<file path="src/rtl/fetch_pkg.sv">
// Shared types and helpers for the instruction-fetch front end.
package fetch_pkg;

    typedef enum logic [1:0] {
        RUN       = 2'd0,
        HALT_PEND = 2'd1,
        HALTED    = 2'd2
    } fetch_state_e;

    localparam logic [3:0] HALT_OPCODE_DEFAULT = 4'hF;

    // Byte distance between consecutive instructions.
    function automatic int unsigned PC_INC(input int unsigned width);
        return width / 8;
    endfunction

endpackage

</file>
<file path="src/rtl/fetch_fifo.sv">
// Small power-of-two FIFO with flush; used both for issued PCs and for the
// instruction queue. The caller never pushes when full unless it also pops.
module fetch_fifo #(
    parameter int W     = 8,
    parameter int DEPTH = 4
) (
    input  logic                     clk,
    input  logic                     rst_n,
    input  logic                     flush_i,
    input  logic                     push_i,
    input  logic [W-1:0]             push_data_i,
    input  logic                     pop_i,
    output logic [W-1:0]             pop_data_o,
    output logic                     empty_o,
    output logic [$clog2(DEPTH):0]   count_o
);

    localparam int AW = $clog2(DEPTH);
    localparam int CW = AW + 1;

    logic [W-1:0]  mem_q [DEPTH];
    logic [AW-1:0] wrPtr_q;
    logic [AW-1:0] rdPtr_q;
    logic [CW-1:0] count_q;

    always_ff @(posedge clk) begin
        if (!rst_n || flush_i) begin
            wrPtr_q <= '0;
            rdPtr_q <= '0;
            count_q <= '0;
        end else begin
            if (push_i) wrPtr_q <= wrPtr_q + 1'b1;
            if (pop_i)  rdPtr_q <= rdPtr_q + 1'b1;
            count_q <= count_q + CW'(push_i) - CW'(pop_i);
        end
    end

    // Storage carries no reset; validity is tracked by the pointers alone.
    always_ff @(posedge clk) begin
        if (push_i) mem_q[wrPtr_q] <= push_data_i;
    end

    assign pop_data_o = mem_q[rdPtr_q];
    assign empty_o    = (count_q == '0);
    assign count_o    = count_q;

endmodule

</file>
<file path="src/rtl/fetch_unit.sv">
// Instruction-fetch front end: credit-based requests to a variable-latency
// memory, in-order queue, redirect flush, HALT detection. FETCH_PERF_EN adds counters.
module fetch_unit
    import fetch_pkg::*;
#(
    parameter int                 WIDTH       = 16,
    parameter int                 ADDR_W      = 16,
    parameter int                 DEPTH       = 4,
    parameter logic [ADDR_W-1:0]  RESET_PC    = '0,
    parameter logic [3:0]         HALT_OPCODE = HALT_OPCODE_DEFAULT
) (
    input  logic              clk,
    input  logic              rst_n,
    output logic              imem_req_valid,
    output logic [ADDR_W-1:0] imem_req_addr,
    input  logic              imem_req_ready,
    input  logic              imem_rsp_valid,
    input  logic [WIDTH-1:0]  imem_rsp_data,
    input  logic              redirect_valid,
    input  logic [ADDR_W-1:0] redirect_pc,
    output logic              inst_valid,
    output logic [WIDTH-1:0]  inst_data,
    output logic [ADDR_W-1:0] inst_pc,
    input  logic              inst_ready,
    output logic [ADDR_W-1:0] pc,
    output logic              hlt
`ifdef FETCH_PERF_EN
    ,
    output logic [31:0]       perf_fetched,
    output logic [31:0]       perf_dropped,
    output logic [31:0]       perf_stall
`endif
);

    localparam int                CW  = $clog2(DEPTH) + 1;
    localparam int                DW  = CW + 3;
    localparam int                QW  = WIDTH + ADDR_W;
    localparam logic [ADDR_W-1:0] INC = ADDR_W'(PC_INC(WIDTH));

    fetch_state_e      state_q, state_d;
    logic [ADDR_W-1:0] pc_q, pc_d;
    logic [DW-1:0]     drop_q, drop_d;

    logic [CW-1:0]     qCount, pcCount;
    logic              qEmpty, pcEmpty;
    logic [QW-1:0]     qHead;
    logic [ADDR_W-1:0] pcHead;
    logic [CW:0]       credit;
    logic              redirectAct, reqValid, fire, rspDrop, rspKeep;
    logic              instValid, pop, rspHalt, headHalt, pcFlush;

    // The PC FIFO holds exactly the live (non-dropped) requests, so its count is the in-flight count.
    assign credit      = {1'b0, qCount} + {1'b0, pcCount};
    assign redirectAct = redirect_valid && (state_q != HALTED);
    assign reqValid    = rst_n && (state_q == RUN) && (credit < (CW+1)'(DEPTH));
    assign fire        = reqValid && imem_req_ready;
    assign rspDrop     = imem_rsp_valid && (drop_q != '0);
    assign rspKeep     = imem_rsp_valid && (drop_q == '0) && !pcEmpty && !redirectAct;
    assign instValid   = rst_n && !qEmpty && (state_q != HALTED);
    assign pop         = instValid && inst_ready;
    assign rspHalt     = rspKeep && (state_q == RUN) &&
                         (imem_rsp_data[WIDTH-1 -: 4] == HALT_OPCODE);
    assign headHalt    = (qHead[QW-1 -: 4] == HALT_OPCODE);
    assign pcFlush     = redirectAct || rspHalt;

    fetch_fifo #(.W(ADDR_W), .DEPTH(DEPTH)) u_pcFifo (
        .clk         (clk),
        .rst_n       (rst_n),
        .flush_i     (pcFlush),
        .push_i      (fire),
        .push_data_i (pc_q),
        .pop_i       (rspKeep),
        .pop_data_o  (pcHead),
        .empty_o     (pcEmpty),
        .count_o     (pcCount)
    );

    fetch_fifo #(.W(QW), .DEPTH(DEPTH)) u_instFifo (
        .clk         (clk),
        .rst_n       (rst_n),
        .flush_i     (redirectAct),
        .push_i      (rspKeep),
        .push_data_i ({imem_rsp_data, pcHead}),
        .pop_i       (pop),
        .pop_data_o  (qHead),
        .empty_o     (qEmpty),
        .count_o     (qCount)
    );

    always_comb begin
        state_d = state_q;
        pc_d    = pc_q;
        drop_d  = drop_q;
        if (redirectAct) begin
            pc_d    = redirect_pc;
            drop_d  = drop_q + DW'(pcCount) + DW'(fire) - DW'(imem_rsp_valid);
            state_d = RUN;
        end else begin
            if (fire)    pc_d   = pc_q + INC;
            if (rspDrop) drop_d = drop_q - 1'b1;
            // Everything issued after the HALT is on a dead path; drop it on return.
            if (rspHalt) begin
                state_d = HALT_PEND;
                drop_d  = DW'(pcCount) + DW'(fire) - 1'b1;
            end else if ((state_q == HALT_PEND) && pop && headHalt) begin
                state_d = HALTED;
            end
        end
    end

    always_ff @(posedge clk) begin
        if (!rst_n) begin
            state_q <= RUN;
            pc_q    <= RESET_PC;
            drop_q  <= '0;
        end else begin
            state_q <= state_d;
            pc_q    <= pc_d;
            drop_q  <= drop_d;
        end
    end

    assign imem_req_valid = reqValid;
    assign imem_req_addr  = pc_q;
    assign inst_valid     = instValid;
    assign inst_data      = qHead[QW-1:ADDR_W];
    assign inst_pc        = qHead[ADDR_W-1:0];
    assign pc             = pc_q;
    assign hlt            = (state_q == HALTED);

`ifdef FETCH_PERF_EN
    logic [31:0] fetched_q, dropped_q, stall_q;

    // Saturating event counters.
    always_ff @(posedge clk) begin
        if (!rst_n) begin
            fetched_q <= '0;
            dropped_q <= '0;
            stall_q   <= '0;
        end else begin
            if (rspKeep && (fetched_q != '1))
                fetched_q <= fetched_q + 1'b1;
            if (imem_rsp_valid && !rspKeep && (dropped_q != '1))
                dropped_q <= dropped_q + 1'b1;
            if ((state_q == RUN) && !instValid && (stall_q != '1))
                stall_q <= stall_q + 1'b1;
        end
    end

    assign perf_fetched = fetched_q;
    assign perf_dropped = dropped_q;
    assign perf_stall   = stall_q;
`endif

endmodule

</file>
<file path="config.mk">
export PLATFORM = asap7
export DESIGN_NAME = fetch_unit
export DESIGN_NICKNAME = d
export VERILOG_FILES = /design/src/rtl/fetch_pkg.sv /design/src/rtl/fetch_fifo.sv /design/src/rtl/fetch_unit.sv
export SDC_FILE = /design/constraint.sdc
export NUM_CORES = 1
export LEC_CHECK = 0
export ABC_AREA = 1
export BUFFER_PORTS_ARGS = -buffer_cell BUFx3_ASAP7_75t_R
export CELL_PAD_IN_SITES_DETAIL_PLACEMENT = 1
export CELL_PAD_IN_SITES_GLOBAL_PLACEMENT = 2
export CORE_UTILIZATION = 44
export CORNER = BC
export CTS_BUF_LIST = BUFx4_ASAP7_75t_R BUFx8_ASAP7_75t_R
export DETAILED_ROUTE_END_ITERATION = 8
export PLACE_DENSITY_LB_ADDON = 0.3
export SYNTH_ARGS = -nofsm -noshare
export SYNTH_HDL_FRONTEND = slang
export SYNTH_SLANG_ARGS = --single-unit
export TNS_END_PERCENT = 10
</file>
<file path="constraint.sdc">
# times in ps, capacitances in fF
create_clock -name clk -period 495 [get_ports clk]
set_input_delay 49.5 -clock clk [delete_from_list [all_inputs] [get_ports clk]]
set_output_delay 49.5 -clock clk [all_outputs]
set_load 0.5 [all_outputs]
</file>
# == After elaboration in Yosys (flattened, before gate mapping) ==
# Memory sizes are Yosys's and may differ from the RTL's. A register that Yosys moved wholly into a read port is not among the register bits.
# Cells that the tools add are included.
# word_totals
memories,2
ramBits,192
ff_bits,38
wordCells,82
output_inout_bits,67
# mem_list
name,depth,word_bits,rd,rd_ports_with_merged_regs,wr,line,source
u_instFifo.mem_q,4,32,1,1,1,fetch_fifo.sv:21,logic [W-1:0] mem_q [DEPTH];
u_pcFifo.mem_q,4,16,1,1,1,fetch_fifo.sv:21,
# op_classes
mux,15
reduce_logical,32
add_sub_neg,16
eq_ne,5
n_bitwise,1
magnitude_cmp,1
# op_table
op,count
two-way mux 16 bit,2
two-way mux 6 bit,3
"adder 16 x 2 -> 16 bit, second input constant",1
logical AND 1 bit,15
"adder 2 x 1 -> 2 bit, second input constant",4
"equality test 4 bit, second input constant",2
two-way mux 2 bit,4
adder 3 x 1 -> 3 bit,2
adder 6 x 1 -> 6 bit,1
adder 6 x 3 -> 6 bit,1
zero test 3 bit,2
zero test 6 bit,1
two-way mux 1 bit,6
nonzero test 6 bit,1
subtractor 3 x 1 -> 3 bit,2
subtractor 6 x 1 -> 6 bit,1
"subtractor 6 x 1 -> 6 bit, second input constant",1
"subtractor 4 x 1 -> 5 bit, second input constant",1
adder 3 x 1 -> 4 bit,1
adder 3 x 3 -> 4 bit,1
zero test 1 bit,4
"< comparator 4 x 3 -> 1 bit, second input constant",1
nonzero test 2 bit,2
logical OR 1 bit,3
8 further kinds,8

# == Logic depth before layout (Yosys ltp) ==
# Gate-level depths: netlist (run 1).
# logic_depth
depth_word,9
mapped_depth,14
mapped_depth_nobuf,12

# == Modules after synthesis ==
# A second synthesis (run 1) with hierarchy kept.
# hier_totals
hier_cells,1547
hier_area_um2,195.809
# modules_own_cells
module,area_each_um2,seq_area_each_um2,cells_each,n_inst
fetch_fifo (u_instFifo),106.390,39.949,821,1
fetch_fifo (u_pcFifo),56.337,21.287,434,1
fetch_unit,33.082,6.998,292,1

# == Least setup slack after synthesis (run 1) ==
# Ideal clock, no wire load.
# synth_path
kind,input -> register
start,in rst_n
end,reg drop_q[4]
path_stages,13
slack_ps,176.9
required_ps,479.8
setup_time_ps,15.2
t_arrival_ps,302.9
path_cell_list,BUFx3 NAND2x1 NOR3x1 NAND3x1 BUFx2 XOR2x2 FAx1 FAx1 OA211x2 NOR2x1 XNOR2x2 OA21x2 NOR2x1
# synth_via
elab_chain_len,7
# synth_rtl
element,line,source
"start, declared",fetch_unit.sv:13,"input logic rst_n,"
branches (longest 7 deep; another with adder 6 x 1 -> 6 bit),-,
"end signal, assigned",fetch_unit.sv:119,drop_q <= drop_d;
"end, declared",fetch_unit.sv:42,"logic [DW-1:0] drop_q, drop_d;"
# Parallel ways; which one is timed is not known.
# A chain may end at the register's enable or synchronous reset.

==> qor.yml, run 1 <==
die:
  die_h_um: 21.2
  initial_utilization_pct: 44.8
  fp.dieArea_um2: 450
  num_rows: 70
  die_w_um: 21.2
  io_pins: 105
  core_um2: 362
timing:
  setup_violations: 0
  period_needed_ps: 378
  fmaxAchievable_ghz: 2.65
  tns_ps: 0
  maxSlewHeadroom_pct: 20.8
  fin_crit_sh_pct: 76.3
  setup_ws_ps: 117
  hold_viol: 0
  clock_skew_ps: 4.66
  slew_violations: 0
  rsz0062_at_grt: "no"
  worst_pin_slew_ps: 253
synth:
  synth-seq-cells: 234
  yosys.area.top_type: "DFFHQNx1"
  yosysWarningCount: 1
  postSynthAreaPerCell_um2: 0.129
  synth_fp_nets: 1298
  yosys-top-cells-area: "DFFHQNx1 42%, AO21x1 14%, NAND2x1 9.3%"
  ys_types: 35
  synth_top_area_share_pct: 42.0
  synthCells: 1256
  synth_flop_cell: "DFFHQNx1"
  seq_area_frac_synth_pct: 42.0
  ys_async_sr_fraction_pct: 0
  netlist_area_um2: 162
setup_path:
  cp_data_arrival_time_ps: 328
  r2r_slack_ps: 146
  crit_path_end_kind: "primary output"
  cp_cell_sequence: "BUFx3 -> INVx1 -> AO21x1 -> AO21x1 -> NAND2x1 -> BUFx3"
  crit_slowest_cell: "INVx1"
  timing.rr.start: "state_q[0]"
  reg2reg_depth: 8
  path_max_fanout: 33
  crit_type: "reg2out"
  critPathLaunchType: "flip-flop"
  worstPathRequired_ps: 446
  max_stage_delay_ps: 90
  reg2reg_to: "u_instFifo.mem_q[0][8]"
  crit_end: "inst_data[13]"
drt:
  wl_mm: 3.20
  wirelength_m2_mm: 1.44
  drc: 0
  drt-vias-per-instance: 7.11
  highest_layer: "M5"
  drt_pre_antenna_iters: 3
  drtIter0Drc: 223
  dr_wl_m4_um: 200
  ant_nets: 0
  vias: 10643
  wl_per_cell_um: 2.14
  wl_m3_mm: 1.49
global_route:
  grt-ovfl-total: 0
  grt_pass1_vias: 10506
  grt_pass1_wl_mm: 5.20
  grt_max_degree: 65
  grt_use_total_pct: 8.53
cts:
  postCtsSetupBuffers: 0
  htree_levels: 1
  cts_resized: 0
  cts_tree: "built"
  worstSkewPairLatency_ps: 73
  cts.sinks: 234
  hold_buffers: 30
  clk_path_buf_depth: 3
  cts_buffers: 28
  cts_root_buffer: "BUFx4"
  cts.clk_slew.worst_paths_ps: 12
power_and_ir_drop:
  leakage_nw: 119
  power_mw: 2.04
  p_per_area_nw_per_um2: 11500
  peakVddDrop_v: 0.00275
layout:
  layout.core_utilization_pct: 49.2
  antenna_cells: 0
  fin_cells: 1496
  fillerInstances: 2395
  drive_above_1_share_pct: 31.3
  syn_to_final_growth_pct: 9.78
  fin_nets: 1382
placement:
  place.gp.congestion: 0.529
  placed_cells: 1416
  dp_hpwl_mm: 2.07
  place.port_buffers: 104
  pre_cts_slack_ps: 141
min_path:
  hold_path.class: "in2reg"
outcome:
  status: "complete, no violations"
flow_run:
  cap_violations: 0
==> registers in the layout (all words and copies together) (netlist names), 3 cells and up, named ones only <==
name and flops:
u_instFifo.mem_q 128, u_pcFifo.mem_q 64, imem_req_addr 16, drop_q 6, u_instFifo.count_o 3, u_pcFifo.count_o 3
==> per-stage QoR <==
stage               hold WS (ps)  area (um^2)
floorplan                   43.3          162
global placement            44.1          169
detailed placement          44.2          169
CTS                        0.298          178
global route              0.0736          178
finish                      4.50          178
==> routing by layer <==
metal  vias up  GRT usage (%)
M7           -              0
M6           0              0
M5           0           1.37
M4          75           1.98
M3         362           17.2
M2        5876           20.9
M1        4330              -
==> how the worst min path moves through the flow <==
| stage | cells past startpoint | from | slack, ps | end |
|---|---|---|---|---|
| 6_report | 3 | imem_rsp_data[4] | 4 | u_instFifo.mem_q[1][20] |
| 5_1_grt | 3 | imem_rsp_data[9] | 0.07 | u_instFifo.mem_q[2][25] |
| 4_1_cts | 4 | redirect_pc[10] | 0.3 | imem_req_addr[10] |
| 3_5_place_dp | 2 | u_pcFifo.mem_q[3][6] | 44 | u_pcFifo.mem_q[3][6] |
| 3_3_place_gp | 2 | u_instFifo.mem_q[3][5] | 44 | u_instFifo.mem_q[3][5] |
| 2_1_floorplan | 2 | u_instFifo.mem_q[3][10] | 43 | u_instFifo.mem_q[3][10] |
==> critical path, delay by kind of cell, from the launching register on <==
kind	cells	cell delay (ps)
AO/OA/AOI/OAI	2	51
buffers and inverters	3	142
flip-flops	1	36
AND/OR/NAND/NOR	1	14
==> final cells by class <==
| class | count | area (um^2) | area share [%] |
|---|---|---|---|
| Sequential cell | 234 | 68.2 | 38.3 |
| Clock inverter | 2 | 0.117 | 0.0654 |
| Multi-Input combinational cell | 870 | 83.8 | 47.0 |
| Inverter | 56 | 2.51 | 1.41 |
| Timing Repair Buffer | 150 | 12.7 | 7.14 |
| Clock buffer | 44 | 6.90 | 3.87 |
| Tap cell | 140 | 4.08 | 2.29 |
==> logic make-up after synthesis <==
kind of cell / count (synthesis) / share of synthesized area (%)
compound gates: 478 / 28.2
buf+inv: 152 / 6.47
simple gates: 368 / 20.8
xor+xnor: 20 / 1.97
fa+ha+maj: 4 / 0.502
flops: 234 / 42.0
==> cells in the final DEF (no fill, tap or decap) <==
| cell | synthesis | final |
|---|---|---|
| NOR3x2 | 1 | 1 |
| INVx2 | 4 | 6 |
| AO21x1 | 259 | 259 |
| AND3x1 | 24 | 24 |
| OA21x2 | 111 | 111 |
| AO21x2 | 56 | 56 |
| BUFx6f | 9 | 2 |
| OA211x2 | 7 | 7 |
| NAND2x1 | 172 | 171 |
| NOR3x1 | 5 | 5 |
| AND2x2 | 12 | 12 |
| BUFx3 | 21 | 114 |
| AND4x1 | 3 | 3 |
| BUFx4 | 0 | 11 |
| OR2x2 | 3 | 3 |
| NAND3x1 | 1 | 1 |
| INVx1 | 52 | 52 |
| OR4x1 | 1 | 1 |
| FAx1 | 4 | 4 |
| AOI21x1 | 21 | 21 |
| NOR2x1 | 129 | 129 |
| AOI22x1 | 1 | 1 |
| NAND2x2 | 7 | 8 |
| AO32x1 | 2 | 2 |
| NOR2x2 | 4 | 4 |
| XOR2x2 | 16 | 16 |
| AOI211x1 | 1 | 1 |
| AO22x1 | 1 | 1 |
| OAI21x1 | 19 | 19 |
| AND3x4 | 1 | 1 |
| BUFx2 | 65 | 34 |
| AND2x4 | 2 | 2 |
| XNOR2x2 | 4 | 4 |
| BUFx8 | 0 | 33 |
| OR5x1 | 3 | 3 |
| DFFHQNx1 | 234 | 234 |
==> cell usage after synthesis (19+ instances only) <==
library cell and count:
AOI21x1 21, BUFx3 21, INVx1 52, BUFx2 65, NOR2x1 129, AND3x1 24
OA21x2 111, DFFHQNx1 234, AO21x2 56, OAI21x1 19, NAND2x1 172, AO21x1 259
==> power breakdown <==
group	leakage, nW	switching [mW]	total (mW)	internal (mW)
Combinational	80.7	0.208	0.525	0.317
Clock	5.93	0.251	0.605	0.354
Sequential	31.9	0.0607	0.915	0.854
Total	119	0.520	2.04	1.52
Power figures use the tool's default switching activity.
==> inputs of run 2 (changes only) <==
--- a/config.mk
+++ b/config.mk
@@ -5,11 +5,11 @@
 export SDC_FILE = /design/constraint.sdc
 export NUM_CORES = 1
 export LEC_CHECK = 0
-export ABC_AREA = 1
+export ABC_AREA = 0
 export BUFFER_PORTS_ARGS = -buffer_cell BUFx3_ASAP7_75t_R
 export CELL_PAD_IN_SITES_DETAIL_PLACEMENT = 1
 export CELL_PAD_IN_SITES_GLOBAL_PLACEMENT = 2
-export CORE_UTILIZATION = 44
+export CORE_UTILIZATION = 40
 export CORNER = BC
 export CTS_BUF_LIST = BUFx4_ASAP7_75t_R BUFx8_ASAP7_75t_R
 export DETAILED_ROUTE_END_ITERATION = 8
==> constraint.sdc (replaced) <==
# times in ps, capacitances in fF
create_clock -name clk -period 354 [get_ports clk]
set_input_delay 35.4 -clock clk [delete_from_list [all_inputs] [get_ports clk]]
set_output_delay 35.4 -clock clk [all_outputs]
set_load 0.5 [all_outputs]
==> run 2 against run 1 <==
Non-clock buffer count increased by 68. Register-to-register slack got worse by 120 ps. Routed wire length increased by 5.5%. Utilization decreased by 3.3 points. First-iteration DRC count decreased by 22%.
==> qor.yml, run 2 <==
synth:
  synth-seq-cells: 234  # unchanged
  synth_top_area_share_pct: 41.5  # -0.47 points
  yosysWarningCount: 1  # unchanged
  yosys-top-cells-area: "DFFHQNx1 42%, AO21x1 9.2%, OA21x2 8.8%"
  seq_area_frac_synth_pct: 41.5  # -0.47 points
  synth_flop_cell: "DFFHQNx1"
  netlist_area_um2: 164  # +1.1%
  ys_types: 36  # +2.9%
  yosys.area.top_type: "DFFHQNx1"
  synth_commonest_cells: "234 x DFFHQNx1, 172 x AO21x1, 163 x NAND2x1"
  synth_fp_nets: 1357  # +4.5%
  postSynthAreaPerCell_um2: 0.125  # -3.4%
  yosysMostFrequentCell: "DFFHQNx1"
  synthCells: 1315  # +4.7%
  ys_async_sr_fraction_pct: 0  # unchanged
drt:
  vias: 11130  # +4.6%
  wl_per_cell_um: 2.08  # -2.8%
  drc: 0  # unchanged
  drtIter0Drc: 174  # -22%
  wl_mm: 3.37  # +5.5%
  drt-vias-per-instance: 6.85  # -3.7%
  ant_nets: 0  # unchanged
  drt_pre_antenna_iters: 4  # +1
global_route:
  grt_max_degree: 65  # unchanged
  grt-ovfl-total: 0  # unchanged
  grt_pass1_vias: 10578  # +0.69%
  grt_use_total_pct: 8.10  # -0.43 points
  grt_pass1_wl_mm: 5.38  # +3.5%
cts:
  postCtsSetupBuffers: 0  # unchanged
  htree_levels: 1  # unchanged
  worstSkewPairLatency_ps: 75  # +2 ps
  cts_tree: "built"
  cts.clk_slew.worst_paths_ps: 12  # about the same
  clk_path_buf_depth: 3  # unchanged
  hold_buffers: 87  # +190%
  cts_buffers: 29  # +3.6%
  cts.sinks: 234  # unchanged
  cts_resized: 0  # unchanged
  cts_root_buffer: "BUFx4"
timing:
  fin_crit_sh_pct: 92.1
  maxSlewHeadroom_pct: 61.8  # +41 points
  period_needed_ps: 326
  fmaxAchievable_ghz: 3.07
  setup_ws_ps: 27.8  # -89.5 ps
  hold_viol: 0  # unchanged
  setup_violations: 0  # unchanged
  slew_violations: 0  # unchanged
  worst_pin_slew_ps: 122  # -131 ps
  rsz0062_at_grt: "no"
  tns_ps: 0  # unchanged
  clock_skew_ps: 6.03  # +1.37 ps
  hold_ws_ps: 5.86  # +1.36 ps
placement:
  pre_cts_slack_ps: 26.4  # -114 ps
  placed_area_um2: 172  # +1.8%
  place.port_buffers: 104  # unchanged
  dp_hpwl_mm: 2.13  # +2.9%
  place.gp.congestion: 0.534  # +0.93%
die:
  initial_utilization_pct: 40.7  # -4.1 points
  core_um2: 404  # +11%
  die_h_um: 22.3  # +5.0%
  num_rows: 74  # +5.7%
  io_pins: 105  # unchanged
  die_w_um: 22.3  # +5.0%
  fp.dieArea_um2: 496  # +10%
layout:
  syn_to_final_growth_pct: 12.9
  final_common_cell: "DFFHQNx1"
  most-common-layout-cells: "231 x DFFHQNx1, 172 x AO21x1, 163 x NAND2x1"
  drive_above_1_share_pct: 41.2  # +9.8 points
  fin_nets: 1501  # +8.6%
  largest_register_ffs: 128  # unchanged
  regMostFlops: "u_instFifo.mem_q"
  antenna_cells: 0  # unchanged
  fillerInstances: 2649  # +11%
  final_area_um2: 186  # +4.0%
power_and_ir_drop:
  leakage_nw: 124  # +4.9%
  peakVddDrop_v: 0.00350  # +27%
  power_mw: 2.74  # +34%
  p_per_area_nw_per_um2: 14700  # +29%
setup_path:
  cp_cell_sequence: "BUFx6f -> OA211x2 -> AO21x1 -> BUFx3"
  path_max_fanout: 54  # +64%
  cp_data_arrival_time_ps: 291  # -37 ps
  cpLargestDelayFamily: "flip-flops"
  crit_buf_inv: 2  # -1
  max_stage_delay_ps: 80  # -9 ps
  crit_slowest_cell: "DFFHQNx3"
  crit_path_end_kind: "primary output"
  critPathLaunchType: "flip-flop"
  crit_type: "reg2out"
  worstPathRequired_ps: 319  # -127 ps
min_path:
  hold_path.class: "in2reg"
outcome:
  status: "complete, no violations"
flow_run:
  cap_violations: 0  # unchanged
run 2: cell type report:
class	count	area [um^2]	share of cell area [%]
clock buffer	43	6.58	3.54
clock inverter	6	0.394	0.212
inverter	130	5.69	3.06
multi-input combinational	846	82.1	44.3
sequential	234	68.3	36.8
tap	148	4.32	2.33
timing repair buffer	218	18.1	9.78
run 2: power breakdown:
part / switching, mW / total [mW] / internal, mW
logic: 0.241 / 0.640 / 0.399
registers: 0.0814 / 1.26 / 1.18
clock network: 0.361 / 0.836 / 0.475
run 2: per-stage QoR:
step,cells,utilization [%]
final,1625,46.0
after global routing,1625,46.0
after CTS,1620,45.9
after detailed placement,1484,42.6
after global placement,1484,42.6
after floorplan,1315,-
run 2: final timing paths:
kind	start	to	slack, ps	depth (start not counted)
setup / recovery	flip-flop	inst_pc[11]	28	4
hold / removal	redirect_pc[6]	imem_req_addr[6]	6	5
hold reg to reg	u_instFifo.mem_q[0][23]	u_instFifo.mem_q[0][23]	45	2
setup reg to reg	state_q[1]	drop_q[4]	30	11
run 2: kinds of logic (layout without fill, tap and decap cells):
kind of cell,after synthesis,in the layout,synth area share [%]
adders and majority gates,6,6,0.657
xor gates and xnor gates,33,33,3.24
and+or+nand+nor,419,419,22.7
AOI/OAI and AO/OA,388,388,23.4
buffers and inverters,235,397,8.50
DFF,234,234,41.5
run 2: worst reg2reg max path, stage delays in order (launching register included):
cell      delay [ps]
DFFHQNx2          51
OA211x2           37
NAND3x1           17
XNOR2x2           29
FAx1              34
FAx1              35
MAJx2             28
OA21x2            17
OA21x2            16
XNOR2x2           21
AOI22x1            7
OA211x2           28
run 2: metal layers:
layer | part of all wire, % | global-route usage (%) | wire length [um]
M6 | 0 | 0 | 0
M2 | 46 | 20.4 | 1550
M4 | 6.5 | 2.13 | 218
M7 | 0 | 0 | 0
M5 | 2.0 | 1.53 | 69
M3 | 45 | 15.4 | 1530
==> inputs of run 3 (changes only) <==
==> constraint.sdc (replaced) <==
# times in ps, capacitances in fF
create_clock -name clk -period 354 [get_ports clk]
set_input_delay 70.8 -clock clk [delete_from_list [all_inputs] [get_ports clk]]
set_output_delay 70.8 -clock clk [all_outputs]
set_load 0.5 [all_outputs]
==> run 3 against run 2 <==
Largest power group unchanged. Total power increased by 0.57%. Clock power increased by 4.2%. Critical endpoint is now inst_pc[12]. Hold slack improved by 5.1 ps. Sequential share of layout area increased by 1.1 points. Worst setup slack got worse by 11 ps. Global-route usage decreased by 0.14 points. Sequential power about the same. Clock-buffer cell count increased by 6. Maximum frequency decreased by 3.4%.
==> qor.yml, run 3 (synthesized netlist as in run 2, its figures left out) <==
layout:
  regArea_um2: 68.3  # about the same
  multiInputGateArea_um2: 82.1  # unchanged
  fin_nets: 1415  # -5.7%
  final_common_cell: "DFFHQNx1"
  fillerInstances: 2567  # -3.1%
  most-common-layout-cells: "232 x DFFHQNx1, 172 x AO21x1, 163 x NAND2x1"
  antenna_cells: 0  # unchanged
  drive_above_1_share_pct: 37.6  # -3.5 points
  syn_to_final_growth_pct: 9.48
  largest_register_ffs: 128  # unchanged
  regMostFlops: "u_instFifo.mem_q"
  fin_cells: 1541  # -5.2%
drt:
  dr_wl_m4_um: 190  # -13%
  ant_nets: 0  # unchanged
  drt-vias-per-instance: 6.99  # +2.1%
  wl_per_cell_um: 2.15  # +3.6%
  drc: 0  # unchanged
  drtIter0Drc: 156  # -10%
  drt_pre_antenna_iters: 3  # -1
  wl_mm: 3.31  # -1.7%
  wl_m3_mm: 1.51  # -1.0%
  wirelength_m2_mm: 1.54  # -1.1%
  vias: 10774  # -3.2%
min_path:
  hold_path.class: "in2reg"
power_and_ir_drop:
  switching_share_pct: 24.5  # -0.48 points
  leakage_nw: 122  # -2.3%
  power.share.clock_pct: 31.7  # +1.1 points
  internal-power_mw: 2.08  # +1.2%
  p_per_area_nw_per_um2: 15300  # +3.7%
  p_switching_mw: 0.674  # -1.4%
  peakVddDrop_v: 0.00365  # +4.2%
  seqPwrFrac_pct: 45.8  # -0.2 points
  power_frac_comb_pct: 22.6  # -0.8 points
cts:
  worstSkewPairLatency_ps: 75  # about the same
  cts_buffers: 28  # -3.4%
  cts_root_buffer: "BUFx4"
  clk_path_buf_depth: 3  # unchanged
  htree_levels: 1  # unchanged
  postCtsSetupBuffers: 0  # unchanged
  cts.clk_slew.worst_paths_ps: 12  # about the same
  cts.sinks: 234  # unchanged
  cts_tree: "built"
global_route:
  grt_use_total_pct: 7.95  # -0.14 points
  grt_pass1_vias: 10413  # -1.6%
  grt_max_degree: 58  # -11%
  grt_pass1_wl_mm: 5.25  # -2.4%
  grt-ovfl-total: 0  # unchanged
setup_path:
  worstPathRequired_ps: 283  # -35 ps
  path_max_fanout: 57  # +5.6%
  critPathLaunchType: "flip-flop"
  r2r_slack_ps: 35  # +5 ps
  crit_path_end_kind: "primary output"
  cp_data_arrival_time_ps: 267  # -24 ps
  crit_type: "reg2out"
die:
  initial_utilization_pct: 40.7  # unchanged
  fp.dieArea_um2: 496  # unchanged
  die_h_um: 22.3  # unchanged
  io_pins: 105  # unchanged
  core_um2: 404  # unchanged
  num_rows: 74  # unchanged
  die_w_um: 22.3  # unchanged
timing:
  clock_skew_ps: 6.09  # +0.0563 ps
  hold_ws_ps: 10.9  # +5.07 ps
  slew_violations: 0  # unchanged
  period_needed_ps: 338  # +11.4 ps
  worst_pin_slew_ps: 129  # +7.03 ps
  setup_violations: 0  # unchanged
  maxSlewHeadroom_pct: 59.6  # -2.2 points
  hold_viol: 0  # unchanged
  fmaxAchievable_ghz: 2.96  # -3.4%
  rsz0062_at_grt: "no"
  fin_crit_sh_pct: 95.3  # +3.2 points
flow_run:
  cap_violations: 0  # unchanged
placement:
  dp_hpwl_mm: 2.18  # +2.6%
  place.port_buffers: 104  # unchanged
  placed_cells: 1491  # +0.47%
  place.gp.congestion: 0.537  # +0.47%
outcome:
  status: "complete, no violations"
run 3: path summary, 6_finish.rpt:
path | start | endpoint | depth (start not counted)
setup / recovery | flip-flop | inst_pc[12] | 4
hold reg to reg | u_instFifo.mem_q[3][20] | u_instFifo.mem_q[3][20] | 2
hold / removal | imem_rsp_data[8] | u_instFifo.mem_q[1][24] | 2
setup reg to reg | u_instFifo.count_o[1] | drop_q[4] | 11
run 3: worst max-delay path, stage by stage, from the launching register on:
cell and delay [ps]:
DFFHQNx3 69, BUFx6f 34, OA211x2 39, AO21x1 17, BUFx3 13
run 3: power groups by stage:
stage          clock network [mW]  registers (mW)  logic, mW
3_5_place_dp                    0            1.29      0.625
5_1_grt                     0.919            1.27      0.655
3_3_place_gp                    0            1.29      0.620
2_1_floorplan                   0            1.27      0.506
6_report                    0.871            1.26      0.621
4_1_cts                     0.887            1.26      0.627
run 3: area by class of cell:
type / count / area share, %
inverter: 130 / 3.17
sequential: 234 / 37.9
timing repair buffer: 133 / 6.76
multi-input combinational: 846 / 45.6
tap: 148 / 2.40
clock inverter: 1 / 0.0405
clock buffer: 49 / 4.04
run 3: layer usage:
metal  share of wire, %  track usage (%)  up-vias
M3                   46             15.6      317
M5                  2.2             1.58        0
M4                  5.7             1.79       76
M6                    0                0        0
M7                    0                0        -
M1                    -                -     4381
M2                   46             19.8     6000
run 3: metrics by stage:
step	worst slack [ps]	utilization, %	setup TNS [ps]	total power [mW]	area (um^2)
2_1_floorplan	-17.4	-	-17.4	1.78	164
3_3_place_gp	21.1	42.8	0	1.91	173
3_5_place_dp	16.3	42.8	0	1.91	173
4_1_cts	16.4	44.6	0	2.77	180
5_1_grt	5.51	44.6	0	2.84	180
6_report	16.5	44.6	0	2.75	180
run 3: timing repair:
action | in CTS | in global routing
hold buffers | 0 | 0
resized for setup | 1 | 0
setup endpoints to repair | 1 | 0
